`config.mk`:
```
export PLATFORM = asap7
export DESIGN_NAME = pipeline_wb_stage
export DESIGN_NICKNAME = d
export VERILOG_FILES = /design/src/rtl/pipeline_wb_stage.sv
export SDC_FILE = /design/constraint.sdc
export NUM_CORES = 1
export LEC_CHECK = 0
export CORE_MARGIN = 1
export CORE_UTILIZATION = 40
export CORNER = WC
export CTS_BUF_LIST = BUFx8_ASAP7_75t_R
export CTS_CLUSTER_DIAMETER = 15
export DETAILED_ROUTE_END_ITERATION = 7
export DONT_BUFFER_PORTS = 1
export HOLD_SLACK_MARGIN = 15.0
export PLACE_DENSITY = 0.56
export SYNTH_ARGS = -nofsm -noshare
export SYNTH_HDL_FRONTEND = slang
export SYNTH_SLANG_ARGS = --single-unit
```
`constraint.sdc`:
```
# times in ps, capacitances in fF
create_clock -name clk -period 1830 [get_ports clk]
set_input_delay 183 -clock clk [delete_from_list [all_inputs] [get_ports clk]]
set_output_delay 183 -clock clk [all_outputs]
set_load 5 [all_outputs]
```
`src/rtl/pipeline_wb_stage.sv`:
```
// -----------------------------------------------------------------------------
// pipeline_wb_stage
//
// Purpose:
//   Registered MEM/WB boundary with write-back result selection. The
//   memory-stage bundle is captured on the rising clock edge. Load data is
//   aligned and extended, and one of ALU / load / PC+4 / immediate is chosen
//   as the write-back value. The block drives the register-file write port,
//   which doubles as the forwarding path, and counts retired instructions.
//   All outputs are functions of registered state only, so nothing on any
//   *_in port reaches an output combinationally.
//
// Configuration macro:
//   WB_LOAD_EXT_EN - when defined, byte/halfword extraction with sign/zero
//                    extension and misalignment detection are built in.
//                    XLEN must then be 32. When undefined, MemtoReg==1
//                    passes DMem_data_in through unchanged. misalign_o is
//                    tied low, and funct3_in / addr_lo_in are ignored.
//
// Parameters:
//   XLEN  - datapath width
//   RA_W  - register address width
//   CNT_W - retired-instruction counter width (wraps modulo 2^CNT_W)
//
// Ports:
//   clk, rst          - rising-edge clock, asynchronous active-high reset
//   stall_i, flush_i  - hold / invalidate the MEM/WB register (flush wins)
//   valid_in          - MEM bundle is a real instruction
//   RegWrite_in       - instruction writes rd
//   MemtoReg_in       - 0 ALU, 1 load data, 2 PC+4, 3 immediate
//   rd_in             - destination register
//   ALU_in, DMem_data_in, PC4_in, imm_in - candidate results
//   funct3_in         - load type
//   addr_lo_in        - byte offset of the load address
//   rf_we_o, rf_wa_o, rf_wd_o - register-file write port / forwarding data
//   wb_valid_o        - WB slot holds a valid instruction
//   misalign_o        - current WB load is misaligned (write suppressed)
//   retired_o         - retired-instruction count
// -----------------------------------------------------------------------------
module pipeline_wb_stage #(
    parameter int XLEN  = 32,
    parameter int RA_W  = 5,
    parameter int CNT_W = 32
) (
    input  logic             clk,
    input  logic             rst,
    input  logic             stall_i,
    input  logic             flush_i,
    input  logic             valid_in,
    input  logic             RegWrite_in,
    input  logic [1:0]       MemtoReg_in,
    input  logic [RA_W-1:0]  rd_in,
    input  logic [XLEN-1:0]  ALU_in,
    input  logic [XLEN-1:0]  DMem_data_in,
    input  logic [XLEN-1:0]  PC4_in,
    input  logic [XLEN-1:0]  imm_in,
    input  logic [2:0]       funct3_in,
    input  logic [1:0]       addr_lo_in,
    output logic             rf_we_o,
    output logic [RA_W-1:0]  rf_wa_o,
    output logic [XLEN-1:0]  rf_wd_o,
    output logic             wb_valid_o,
    output logic             misalign_o,
    output logic [CNT_W-1:0] retired_o
);

    localparam logic [1:0] SEL_ALU  = 2'd0;
    localparam logic [1:0] SEL_LOAD = 2'd1;
    localparam logic [1:0] SEL_PC4  = 2'd2;
    localparam logic [1:0] SEL_IMM  = 2'd3;

    // -------------------------------------------------------------------------
    // MEM/WB register state
    // -------------------------------------------------------------------------
    logic             valid_q,     valid_d;
    logic             reg_write_q, reg_write_d;
    logic [1:0]       mem_to_reg_q, mem_to_reg_d;
    logic [RA_W-1:0]  rd_q,        rd_d;
    logic [XLEN-1:0]  alu_q,       alu_d;
    logic [XLEN-1:0]  dmem_q,      dmem_d;
    logic [XLEN-1:0]  pc4_q,       pc4_d;
    logic [XLEN-1:0]  imm_q,       imm_d;
    logic [CNT_W-1:0] retired_q,   retired_d;

`ifdef WB_LOAD_EXT_EN
    logic [2:0]       funct3_q,    funct3_d;
    logic [1:0]       addr_lo_q,   addr_lo_d;
`else
    // Load-type inputs have no effect in this build.
    logic             unused_ext_inputs;
    assign unused_ext_inputs = ^{funct3_in, addr_lo_in};
`endif

    // The slot leaves WB on any edge that is not a pure stall; a flush
    // evicts the current occupant, so it counts as leaving too.
    logic slot_advance;
    assign slot_advance = !stall_i || flush_i;

    always_comb begin
        // Data fields load whenever the register is not stalled. On a flush
        // their contents are don't-care because valid is cleared.
        reg_write_d  = reg_write_q;
        mem_to_reg_d = mem_to_reg_q;
        rd_d         = rd_q;
        alu_d        = alu_q;
        dmem_d       = dmem_q;
        pc4_d        = pc4_q;
        imm_d        = imm_q;
        if (!stall_i) begin
            reg_write_d  = RegWrite_in;
            mem_to_reg_d = MemtoReg_in;
            rd_d         = rd_in;
            alu_d        = ALU_in;
            dmem_d       = DMem_data_in;
            pc4_d        = PC4_in;
            imm_d        = imm_in;
        end

        // Priority: flush > stall > load.
        if (flush_i) begin
            valid_d = 1'b0;
        end else if (stall_i) begin
            valid_d = valid_q;
        end else begin
            valid_d = valid_in;
        end

        // Each instruction is counted once, on the edge it leaves WB.
        retired_d = retired_q;
        if (valid_q && slot_advance) begin
            retired_d = retired_q + CNT_W'(1);
        end
    end

`ifdef WB_LOAD_EXT_EN
    always_comb begin
        funct3_d  = funct3_q;
        addr_lo_d = addr_lo_q;
        if (!stall_i) begin
            funct3_d  = funct3_in;
            addr_lo_d = addr_lo_in;
        end
    end
`endif

    always_ff @(posedge clk or posedge rst) begin
        if (rst) begin
            valid_q      <= 1'b0;
            reg_write_q  <= 1'b0;
            mem_to_reg_q <= 2'd0;
            rd_q         <= '0;
            alu_q        <= '0;
            dmem_q       <= '0;
            pc4_q        <= '0;
            imm_q        <= '0;
            retired_q    <= '0;
        end else begin
            valid_q      <= valid_d;
            reg_write_q  <= reg_write_d;
            mem_to_reg_q <= mem_to_reg_d;
            rd_q         <= rd_d;
            alu_q        <= alu_d;
            dmem_q       <= dmem_d;
            pc4_q        <= pc4_d;
            imm_q        <= imm_d;
            retired_q    <= retired_d;
        end
    end

`ifdef WB_LOAD_EXT_EN
    always_ff @(posedge clk or posedge rst) begin
        if (rst) begin
            funct3_q  <= 3'd0;
            addr_lo_q <= 2'd0;
        end else begin
            funct3_q  <= funct3_d;
            addr_lo_q <= addr_lo_d;
        end
    end
`endif

    // -------------------------------------------------------------------------
    // Load alignment / extension
    // -------------------------------------------------------------------------
    logic [XLEN-1:0] load_val;
    logic            misalign;

`ifdef WB_LOAD_EXT_EN
    logic [7:0]  load_byte;
    logic [15:0] load_half;
    logic        is_half;
    logic        is_word;

    always_comb begin
        // Byte lane comes straight from addr_lo. The halfword lane ignores
        // addr_lo[0], so a misaligned halfword still yields a defined value.
        load_byte = dmem_q[{addr_lo_q, 3'b000} +: 8];
        load_half = dmem_q[{addr_lo_q[1], 4'b0000} +: 16];

        // funct3[2] selects zero extension for the unsigned variants.
        unique case (funct3_q)
            3'b000:  load_val = {{(XLEN-8){load_byte[7]}}, load_byte};
            3'b100:  load_val = {{(XLEN-8){1'b0}}, load_byte};
            3'b001:  load_val = {{(XLEN-16){load_half[15]}}, load_half};
            3'b101:  load_val = {{(XLEN-16){1'b0}}, load_half};
            default: load_val = dmem_q;
        endcase

        is_half  = (funct3_q[1:0] == 2'b01);
        is_word  = (funct3_q == 3'b010);
        misalign = valid_q && (mem_to_reg_q == SEL_LOAD) &&
                   ((is_half && addr_lo_q[0]) || (is_word && (addr_lo_q != 2'd0)));
    end
`else
    assign load_val = dmem_q;
    assign misalign = 1'b0;
`endif

    // -------------------------------------------------------------------------
    // Write-back select and register-file port
    // -------------------------------------------------------------------------
    logic [XLEN-1:0] wb_data;

    always_comb begin
        unique case (mem_to_reg_q)
            SEL_ALU:  wb_data = alu_q;
            SEL_LOAD: wb_data = load_val;
            SEL_PC4:  wb_data = pc4_q;
            SEL_IMM:  wb_data = imm_q;
            default:  wb_data = alu_q;
        endcase
    end

    // x0 is hard-wired, and a misaligned load must not corrupt rd.
    assign rf_we_o    = valid_q && reg_write_q && (rd_q != '0) && !misalign;
    assign rf_wa_o    = rd_q;
    assign rf_wd_o    = wb_data;
    assign wb_valid_o = valid_q;
    assign misalign_o = misalign;
    assign retired_o  = retired_q;

endmodule

```
==> run_results.csv, run 1 <==
group,metric,value,unit
clock_tree,cts_tree,"built",
route,drt_iter0_markers,194,
worst_setup_path,worst-setup-path-type,"reg -> out",
sta,relSlewSlack,13.1,%
yosys,synthDistinctLibCells,23,
clock_tree,clk_path_buf_depth,2,
floorplanning,die_x,19.5,µm
route,dr.pass1.iters,4,
final_layout,n_antenna_cell,0,
final_layout,area_growth_syn_to_layout,10.1,%
sta,tightest_slew,278,ps
sta,skew,6.54,ps
yosys,synth_area_leaders,"DFFASRHQNx1, AO21x1, NAND2x1, AND2x2, OA21x2",
route,drc,0,
floorplanning,core,300,µm²
clock_tree,ctsHtreeMaxLevel,4,
flow_run,maxCapViolations,0,
sta,rsz0062_at_grt,"no",
yosys,synth_comb_area_leader,"compound AO/OA/AOI/OAI gates",
clock_tree,cts_sinks,169,
floorplanning,floorplan.initialDensity,40.6,%
global_route,grt_pass1_wl,3880,µm
sta,fin_tns_setup,0,ps
clock_tree,clk_latency,92,ps
worst_setup_path,worst-path-max-fanout,84,
sta,finalCritPeriodShare,41.9,%
sta,setup_viol,0,
global_route,grt_max_degree,207,
placement,finalWeightedCongestion,0.531,
min_path,hp-class,"in -> reg",
yosys,yosysMostFrequentCell,"DFFASRHQNx1",
route,vias_per_cell,6.76,
yosys,yosysSeqAreaShare,52.5,%
floorplanning,rows,64,
yosys,synth_fa_ha_area_share,0,%
route,ant_nets,0,
floorplanning,die_h,19.5,µm
pwr,power,200,µW
floorplanning,dieArea,379,µm²
pwr,leakage,1110,nW
route,route.vias.total,7596,
worst_setup_path,crit_required,1647,ps
global_route,grt_usage,8.17,%
yosys,syn_avg_cell_area,0.145,µm²
final_layout,final_nets,1128,
yosys,synth-compound-area-share,19.1,%
yosys,yosysTopAreaCellShare,52.5,%
sta,hold_violations,0,
clock_tree,postCtsHoldBufs,0,
worst_setup_path,critPathLaunchType,"register",
global_route,globalRoute.totalOverflow,0,
yosys,synthTopCellsByCount,"DFFASRHQNx1, AO21x1, INVx1",
yosys,synth_xor_area_share,3.55,%
yosys,yosysWarnings,1,
yosys,synth_seq_cells,169,
yosys,synthCells,841,
placement,port_buffers,0,
final_layout,drive_above_1_share,24.0,%
floorplanning,ios,218,
yosys,synth_flop_cell,"DFFASRHQNx1",
clock_tree,root_buffer,"BUFx8",
placement,hpwlAfterDp,1660,µm
route,routed_wl,2520,µm
yosys,synth_area,122,µm²
clock_tree,cts_setup_buffers,0,
worst_setup_path,critPathCaptureType,"primary output",
route,dr_wl_m4,289,µm
sta,slew_violations,0,
clock_tree,cts.repair.resized,0,
worst_setup_path,cp_data_arrival_time,583,ps
route,wire_per_inst,2.24,µm
route,wl_m2,975,µm
global_route,grt_pass1_vias,7017,
yosys,async_flop_share,100,%
sta,clock.fmax,1310,MHz
clock_tree,cts_made_buffers,17,
route,wl_m3,1040,µm
yosys,yosys.area_share.simple,17.8,%
yosys,synth_top_area_cell,"DFFASRHQNx1",
pwr,power_density,1490,mW/mm²
clock_tree,path_clk_slew,29,ps
outcome,status,"finished, final reports clean",
sta,layout_min_cycle_time,766,ps
pwr,peakVddDrop,0.437,mV
flip-flops by register name, summed over array words and instances, names as in the netlist:
name / count
pc4_q: 32
alu_q: 32
retired_o: 32
reg_write_q: 1
mem_to_reg_q: 2
wb_valid_o: 1
rf_wa_o: 5
dmem_q: 32
imm_q: 32
stage by stage:
stage | hold WS, ps | cell area (µm²) | worst slack (ps) | utilization (%) | instances
finish | 90.2 | 134 | 1064 | 44.7 | 1123
detailed placement | 101 | 130 | 1175 | 43.2 | 1091
CTS | 87.2 | 134 | 1070 | 44.7 | 1123
global placement | 99.1 | 130 | 1178 | 43.2 | 1091
floorplan | 96.0 | 129 | 835 | - | 1009
global route | 81.9 | 134 | 1034 | 44.7 | 1123
layout make-up:
type                    instances  area [µm²]
tie cells                     170        7.44
clock inverters                12       0.919
flip-flops and latches        169        64.1
inverters                     107        4.77
clock buffers                  20        3.50
well taps                     128        3.73
multi-input cells             511        49.3
repair buffers                  6       0.539
fillers                      1591         166
cell usage in the layout, fill, tap and decap left out:
cell type	instances
AND5x1	1
NAND2x1	98
INVx2	3
OA21x2	66
BUFx2	3
OR2x2	3
OR3x2	1
BUFx5	2
OR4x2	4
XNOR2x2	15
AND2x2	78
BUFx3	1
OR4x1	5
NOR2x1	33
INVx3	5
TIEHIx1	169
INVx1	106
INVx4	1
XNOR2x1	11
BUFx8	20
INVx6	1
AO21x1	136
OA211x2	32
AO211x2	1
OAI21x1	6
INVx5	3
OR3x1	18
DFFASRHQNx1	169
OR5x1	3
TIELOx1	1
worst paths after layout:
check / depth (start not counted) / start / slack [ps] / endpoint
hold / removal: 1 / imm_in[30] / 90 / imm_q[30]
min in group asynchronous: 1 / rst / 113 / retired_o[11]
hold reg to reg: 2 / dmem_q[3] / 102 / dmem_q[3]
setup reg to reg: 5 / retired_o[10] / 1341 / retired_o[24]
setup / recovery: 4 / mem_to_reg_q[0] / 1064 / rf_wd_o[14]
max in group asynchronous: 3 / rst / 1351 / dmem_q[21]
where the power goes:
part           switching (mW)  internal (mW)  total (mW)
registers             0.00660         0.0820      0.0891
clock network          0.0315         0.0310      0.0626
logic                  0.0290         0.0192      0.0488
routing by layer:
metal / up-vias / track usage (%)
M7: - / 0
M6: 0 / 0
M5: 2 / 4.63
M4: 139 / 4.64
M3: 433 / 13.7
M2: 4232 / 18.0
M1: 2790 / -
critical path, cell delays in order (launching register included):
cell and delay, ps:
DFFASRHQNx1 147, BUFx5 139, NOR2x1 57, AO21x1 42
AO21x1 57
cell families (layout without fill, tap and decap cells):
logic type             Yosys count  count (layout)
buffers and inverters          159             145
other                            2             170
XOR/XNOR                        26              26
AND/OR/NAND/NOR                244             244
AO/OA/AOI/OAI                  241             241
flip-flops                     169             169
Power figures use the tool's default switching activity.
==> run 2: changes to the inputs <==
- clock period: 1830 -> 780 ps (I/O delays scaled with it)
==> run_results.csv, run 2 (synthesis results as in run 1) <==
group,metric,value,unit
final_layout,area_growth_syn_to_layout,26.7,%
worst_setup_path,r2r_slack,292,ps
route,route.vias.total,8740,
route,ant_nets,0,
pwr,peakVddDrop,1.14,mV
clock_tree,clk_path_buf_depth,2,
final_layout,final_nets,1404,
sta,rsz0062_at_grt,"no",
clock_tree,cts_made_buffers,17,
final_layout,n_antenna_cell,0,
worst_setup_path,rr_worst_depth,5,
worst_setup_path,critPathSlowestCell,"DFFASRHQNx1",
floorplanning,rows,64,
placement,port_buffers,0,
route,dr.pass1.iters,4,
global_route,grt_pass1_vias,8112,
final_layout,drive_above_1_share,40.6,%
floorplanning,core,300,µm²
route,vias_per_cell,6.25,
global_route,grt_pass1_wl,4110,µm
floorplanning,die_x,19.5,µm
clock_tree,cts_sinks,169,
outcome,violations,"max-slew violations",
clock_tree,ctsHtreeMaxLevel,4,
pwr,power_density,3190,mW/mm²
placement,hpwlAfterDp,1660,µm
clock_tree,clk_latency,93,ps
worst_setup_path,worst-setup-path-type,"reg -> out",
final_layout,mostFrequentLayoutCell,"BUFx2",
clock_tree,postCtsHoldBufs,227,
sta,skew,7.20,ps
final_layout,multi_input_area,49.3,µm²
sta,relSlewSlack,-9.86,%
route,drt_iter0_markers,199,
worst_setup_path,slowest_delay,101,ps
flow_run,maxCapViolations,0,
worst_setup_path,crit_path_cell_trace,"BUFx6f, NOR2x1, AO21x1, AO21x1",
worst_setup_path,critPathTopFamily,"flip-flops",
worst_setup_path,critPathCaptureType,"primary output",
floorplanning,die_h,19.5,µm
sta,hold_violations,0,
global_route,globalRoute.totalOverflow,0,
sta,tightest_slew,352,ps
outcome,status,"finished with violations",
sta,worst_slack,236,ps
worst_setup_path,rr_endpoint,"retired_o[24]",
sta,layout_min_cycle_time,544,ps
worst_setup_path,worst-path-max-fanout,78,
floorplanning,ios,218,
worst_setup_path,critical_path.most_common_cell,"AO21x1",
worst_setup_path,startpoint,"mem_to_reg_q[0]",
sta,finalCritPeriodShare,69.8,%
worst_setup_path,reg2reg_from,"retired_o[10]",
worst_setup_path,critPathLaunchType,"register",
worst_setup_path,cp_num_buf_inv,1,
global_route,grt_usage,8.44,%
route,routed_wl,2640,µm
worst_setup_path,crit_required,702,ps
clock_tree,cts.repair.resized,0,
clock_tree,root_buffer,"BUFx8",
route,wire_per_inst,1.89,µm
global_route,grt_max_degree,207,
final_layout,layout_common_cells,"BUFx2, DFFASRHQNx1, TIEHIx1",
final_layout,final_core_util,51.4,%
final_layout,regArea,64.1,µm²
sta,fin_tns_setup,0,ps
floorplanning,floorplan.initialDensity,40.6,%
min_path,hp-class,"in -> async",
placement,finalWeightedCongestion,0.543,
final_layout,fillerInstances,1614,
sta,slew_violations,49,
clock_tree,path_clk_slew,26,ps
sta,setup_viol,0,
floorplanning,dieArea,379,µm²
clock_tree,cts_tree,"built",
route,drc,0,
worst_setup_path,cp_data_arrival_time,466,ps
pwr,leakage,1380,nW
clock_tree,cts_setup_buffers,0,
sta,clock.fmax,1840,MHz
placement,place_ws,296,ps
run 2: worst max-delay path by stage:
stage	end	slack (ps)	cells past startpoint
finish	rf_wd_o[13]	236	4
global route	rf_wd_o[13]	214	4
CTS	rf_wd_o[2]	241	4
detailed placement	retired_o[24]	296	5
global placement	retired_o[24]	302	5
floorplan	alu_q[0]	310	1
run 2: per-stage QoR:
step / area (µm²) / instances / total power [mW] / hold slack (ps)
4_1_cts: 151 / 1351 / 0.492 / -11.2
3_5_place_dp: 130 / 1092 / 0.326 / 88.2
6_report: 155 / 1399 / 0.493 / 28.6
3_3_place_gp: 130 / 1092 / 0.325 / 87.9
5_1_grt: 155 / 1399 / 0.510 / 20.7
2_1_floorplan: 129 / 1009 / 0.321 / 87.9
run 2: power by group:
group / total [mW] / switching (mW) / internal (mW) / leakage, nW
sequential: 0.208 / 0.0152 / 0.192 / 427
clock: 0.146 / 0.0777 / 0.0681 / 78.6
combinational: 0.139 / 0.0750 / 0.0635 / 875
total: 0.493 / 0.168 / 0.324 / 1380
run 2: layout make-up:
| class | instances | area share (%) |
|---|---|---|
| Clock buffer | 18 | 2.04 |
| Clock inverter | 14 | 0.915 |
| Inverter | 107 | 3.10 |
| Multi-Input combinational cell | 511 | 31.9 |
| Sequential cell | 169 | 41.4 |
| Tap cell | 128 | 2.41 |
| Tie cell | 170 | 4.81 |
| Timing Repair Buffer | 282 | 13.4 |
run 2: worst reg2reg max path: stages (launching register included):
cell and delay [ps]:
DFFASRHQNx1 108, OR3x1 61, OR5x1 76, OR3x2 95, OR5x1 95, XNOR2x1 21
run 2: metal layers:
metal / global-route usage (%) / up-vias / wire, µm
M5: 3.51 / 2 / 143
M4: 3.72 / 139 / 260
M1: - / 3346 / -
M2: 18.3 / 4769 / 1000
M3: 16.1 / 484 / 1230
M6: 0 / 0 / 0
M7: 0 / - / 0
==> run 3: changes to the inputs <==
- PLACE_DENSITY: 0.56 -> 0.58
- clock period: 780 -> 450 ps (I/O delays scaled with it)
==> run_results.csv, run 3 (synthesis results as in run 1) <==
group,metric,value,unit
outcome,status,"finished with violations",
outcome,violations,"max-slew violations, negative setup slack",
route,drc,0,
pwr,power_density,5320,mW/mm²
clock_tree,ctsHtreeMaxLevel,4,
placement,finalWeightedCongestion,0.554,
sta,fin_tns_setup,-34.3,ps
clock_tree,cts_tree,"built",
worst_setup_path,reg2reg_from,"retired_o[10]",
pwr,leakage,1610,nW
sta,rsz0062_at_grt,"yes",
worst_setup_path,endpoint,"rf_wd_o[16]",
final_layout,multi_input_area,49.9,µm²
final_layout,stdcell_area,169,µm²
floorplanning,ios,218,
final_layout,regArea,64.1,µm²
sta,clock.fmax,2200,MHz
worst_setup_path,slowest_delay,95,ps
global_route,grt_pass1_wl,4310,µm
final_layout,area_growth_syn_to_layout,38.8,%
clock_tree,root_buffer,"BUFx8",
final_layout,n_antenna_cell,0,
pwr,p_int,602,µW
pwr,peakVddDrop,2.09,mV
placement,port_buffers,0,
final_layout,fillerInstances,1528,
sta,hold-worst-slack,30.1,ps
pwr,seqPwrFrac,39.5,%
clock_tree,path_clk_slew,28,ps
worst_setup_path,rr_worst_depth,5,
global_route,grt_max_degree,207,
clock_tree,clk_latency,94,ps
worst_setup_path,crit_required,405,ps
worst_setup_path,critPathCaptureType,"primary output",
global_route,grt_usage,8.86,%
placement,hpwlAfterDp,1750,µm
floorplanning,core,300,µm²
min_path,hp-class,"in -> reg",
sta,tightest_slew,331,ps
final_layout,mostFrequentLayoutCell,"BUFx2",
pwr,p_comb_share,31.5,%
worst_setup_path,r2r_slack,18,ps
final_layout,drive_above_1_share,50.1,%
global_route,grt_pass1_vias,8394,
clock_tree,cts_sinks,169,
global_route,globalRoute.totalOverflow,0,
sta,hold_violations,0,
worst_setup_path,critPathLaunchType,"register",
placement,place_ws,-4.73,ps
sta,layout_min_cycle_time,454,ps
pwr,power_switching,297,µW
route,ant_nets,0,
final_layout,final_core_util,56.3,%
sta,slew_violations,30,
sta,skew,6.35,ps
worst_setup_path,crit_path_cell_trace,"BUFx6f, BUFx12f, NAND2x1, OA211x2, AO21x2",
floorplanning,dieArea,379,µm²
worst_setup_path,worst-path-max-fanout,17,
sta,finalCritPeriodShare,101,%
route,dr.pass1.iters,4,
sta,relSlewSlack,-3.29,%
route,wire_per_inst,1.87,µm
final_layout,layout_common_cells,"BUFx2, DFFASRHQNx1, TIEHIx1",
pwr,clkPwrFrac,29.0,%
route,drt_iter0_markers,165,
pwr,switching_share,33.0,%
floorplanning,floorplan.initialDensity,40.6,%
worst_setup_path,critPathSlowestCell,"DFFASRHQNx1",
sta,setup_viol,18,
floorplanning,die_x,19.5,µm
floorplanning,rows,64,
worst_setup_path,rr_endpoint,"retired_o[18]",
sta,worst_slack,-3.57,ps
worst_setup_path,worst-setup-path-type,"reg -> out",
min_path,hold_depth,4,
clock_tree,clk_path_buf_depth,2,
clock_tree,cts_made_buffers,17,
route,vias_per_cell,6.17,
placement,postPlaceCellArea,132,µm²
worst_setup_path,cp_data_arrival_time,409,ps
floorplanning,die_h,19.5,µm
final_layout,final_nets,1580,
route,route.vias.total,9717,
worst_setup_path,startpoint,"mem_to_reg_q[0]",
flow_run,maxCapViolations,0,
route,routed_wl,2940,µm
==> run 3: cell types whose count changed in the layout (fill, tap and decap cells not counted), moves of 6 or more <==
| cell | previous run | this run |
|---|---|---|
| AO21x1 | 136 | 104 |
| BUFx2 | 280 | 435 |
| BUFx6f | 1 | 7 |
| AO21x2 | 0 | 32 |
==> run 3: layer usage <==
| layer | GRT usage, % | part of all wire (%) | up-vias | routed length [µm] |
|---|---|---|---|---|
| M7 | 0 | 0 | - | 0 |
| M6 | 0 | 0 | 0 | 0 |
| M5 | 3.49 | 4.4 | 0 | 129 |
| M4 | 3.83 | 9.7 | 122 | 285 |
| M3 | 16.8 | 49 | 600 | 1430 |
| M2 | 19.6 | 37 | 5297 | 1090 |
| M1 | - | - | 3698 | - |
==> run 3: through the flow <==
step | power [mW] | instances
floorplan | 0.556 | 1009
global placement | 0.572 | 1116
detailed placement | 0.573 | 1116
CTS | 0.876 | 1384
global route | 0.929 | 1574
finish | 0.900 | 1574
==> run 3: final cells by class <==
cell class	count	share of cell area [%]
clock buffers	21	2.17
clock inverters	10	0.491
inverters	107	2.85
multi-input cells	512	29.5
flip-flops and latches	169	37.8
well taps	128	2.20
tie cells	170	4.39
repair buffers	457	20.6
==> run 3: how the worst min path moves through the flow <==
stage          startpoint   endpoint  slack [ps]
3_3_place_gp   ALU_in[28]  alu_q[28]          55
5_1_grt           stall_i   pc4_q[3]          23
3_5_place_dp   ALU_in[28]  alu_q[28]          55
2_1_floorplan   ALU_in[0]   alu_q[0]          55
4_1_cts        PC4_in[21]  pc4_q[21]         -45
6_report       imm_in[25]  imm_q[25]          30
==> run 3: power by group through the flow <==
stage               Sequential [mW]  Combinational, mW  Clock, mW
finish                        0.356              0.283      0.261
global route                  0.358              0.296      0.275
detailed placement            0.362              0.211          0
global placement              0.361              0.210          0
CTS                           0.355              0.255      0.265
floorplan                     0.365              0.191          0
==> run 3: critical path: cells and delay by family, from the launching register on <==
| kind | cells | cell delay (ps) |
|---|---|---|
| buffers and inverters | 2 | 86 |
| and+or+nand+nor | 1 | 17 |
| DFF | 1 | 95 |
| AOI/OAI and AO/OA | 2 | 109 |
==> run 3: what timing repair did <==
item                       in CTS  in global routing
setup endpoints to repair      36                 37
hold endpoints to repair      210                210
hold buffers                  232                186
resized for setup              47                 11
setup buffers                   3                  0
gates cloned                    2                  4
pin swaps                       1                  3
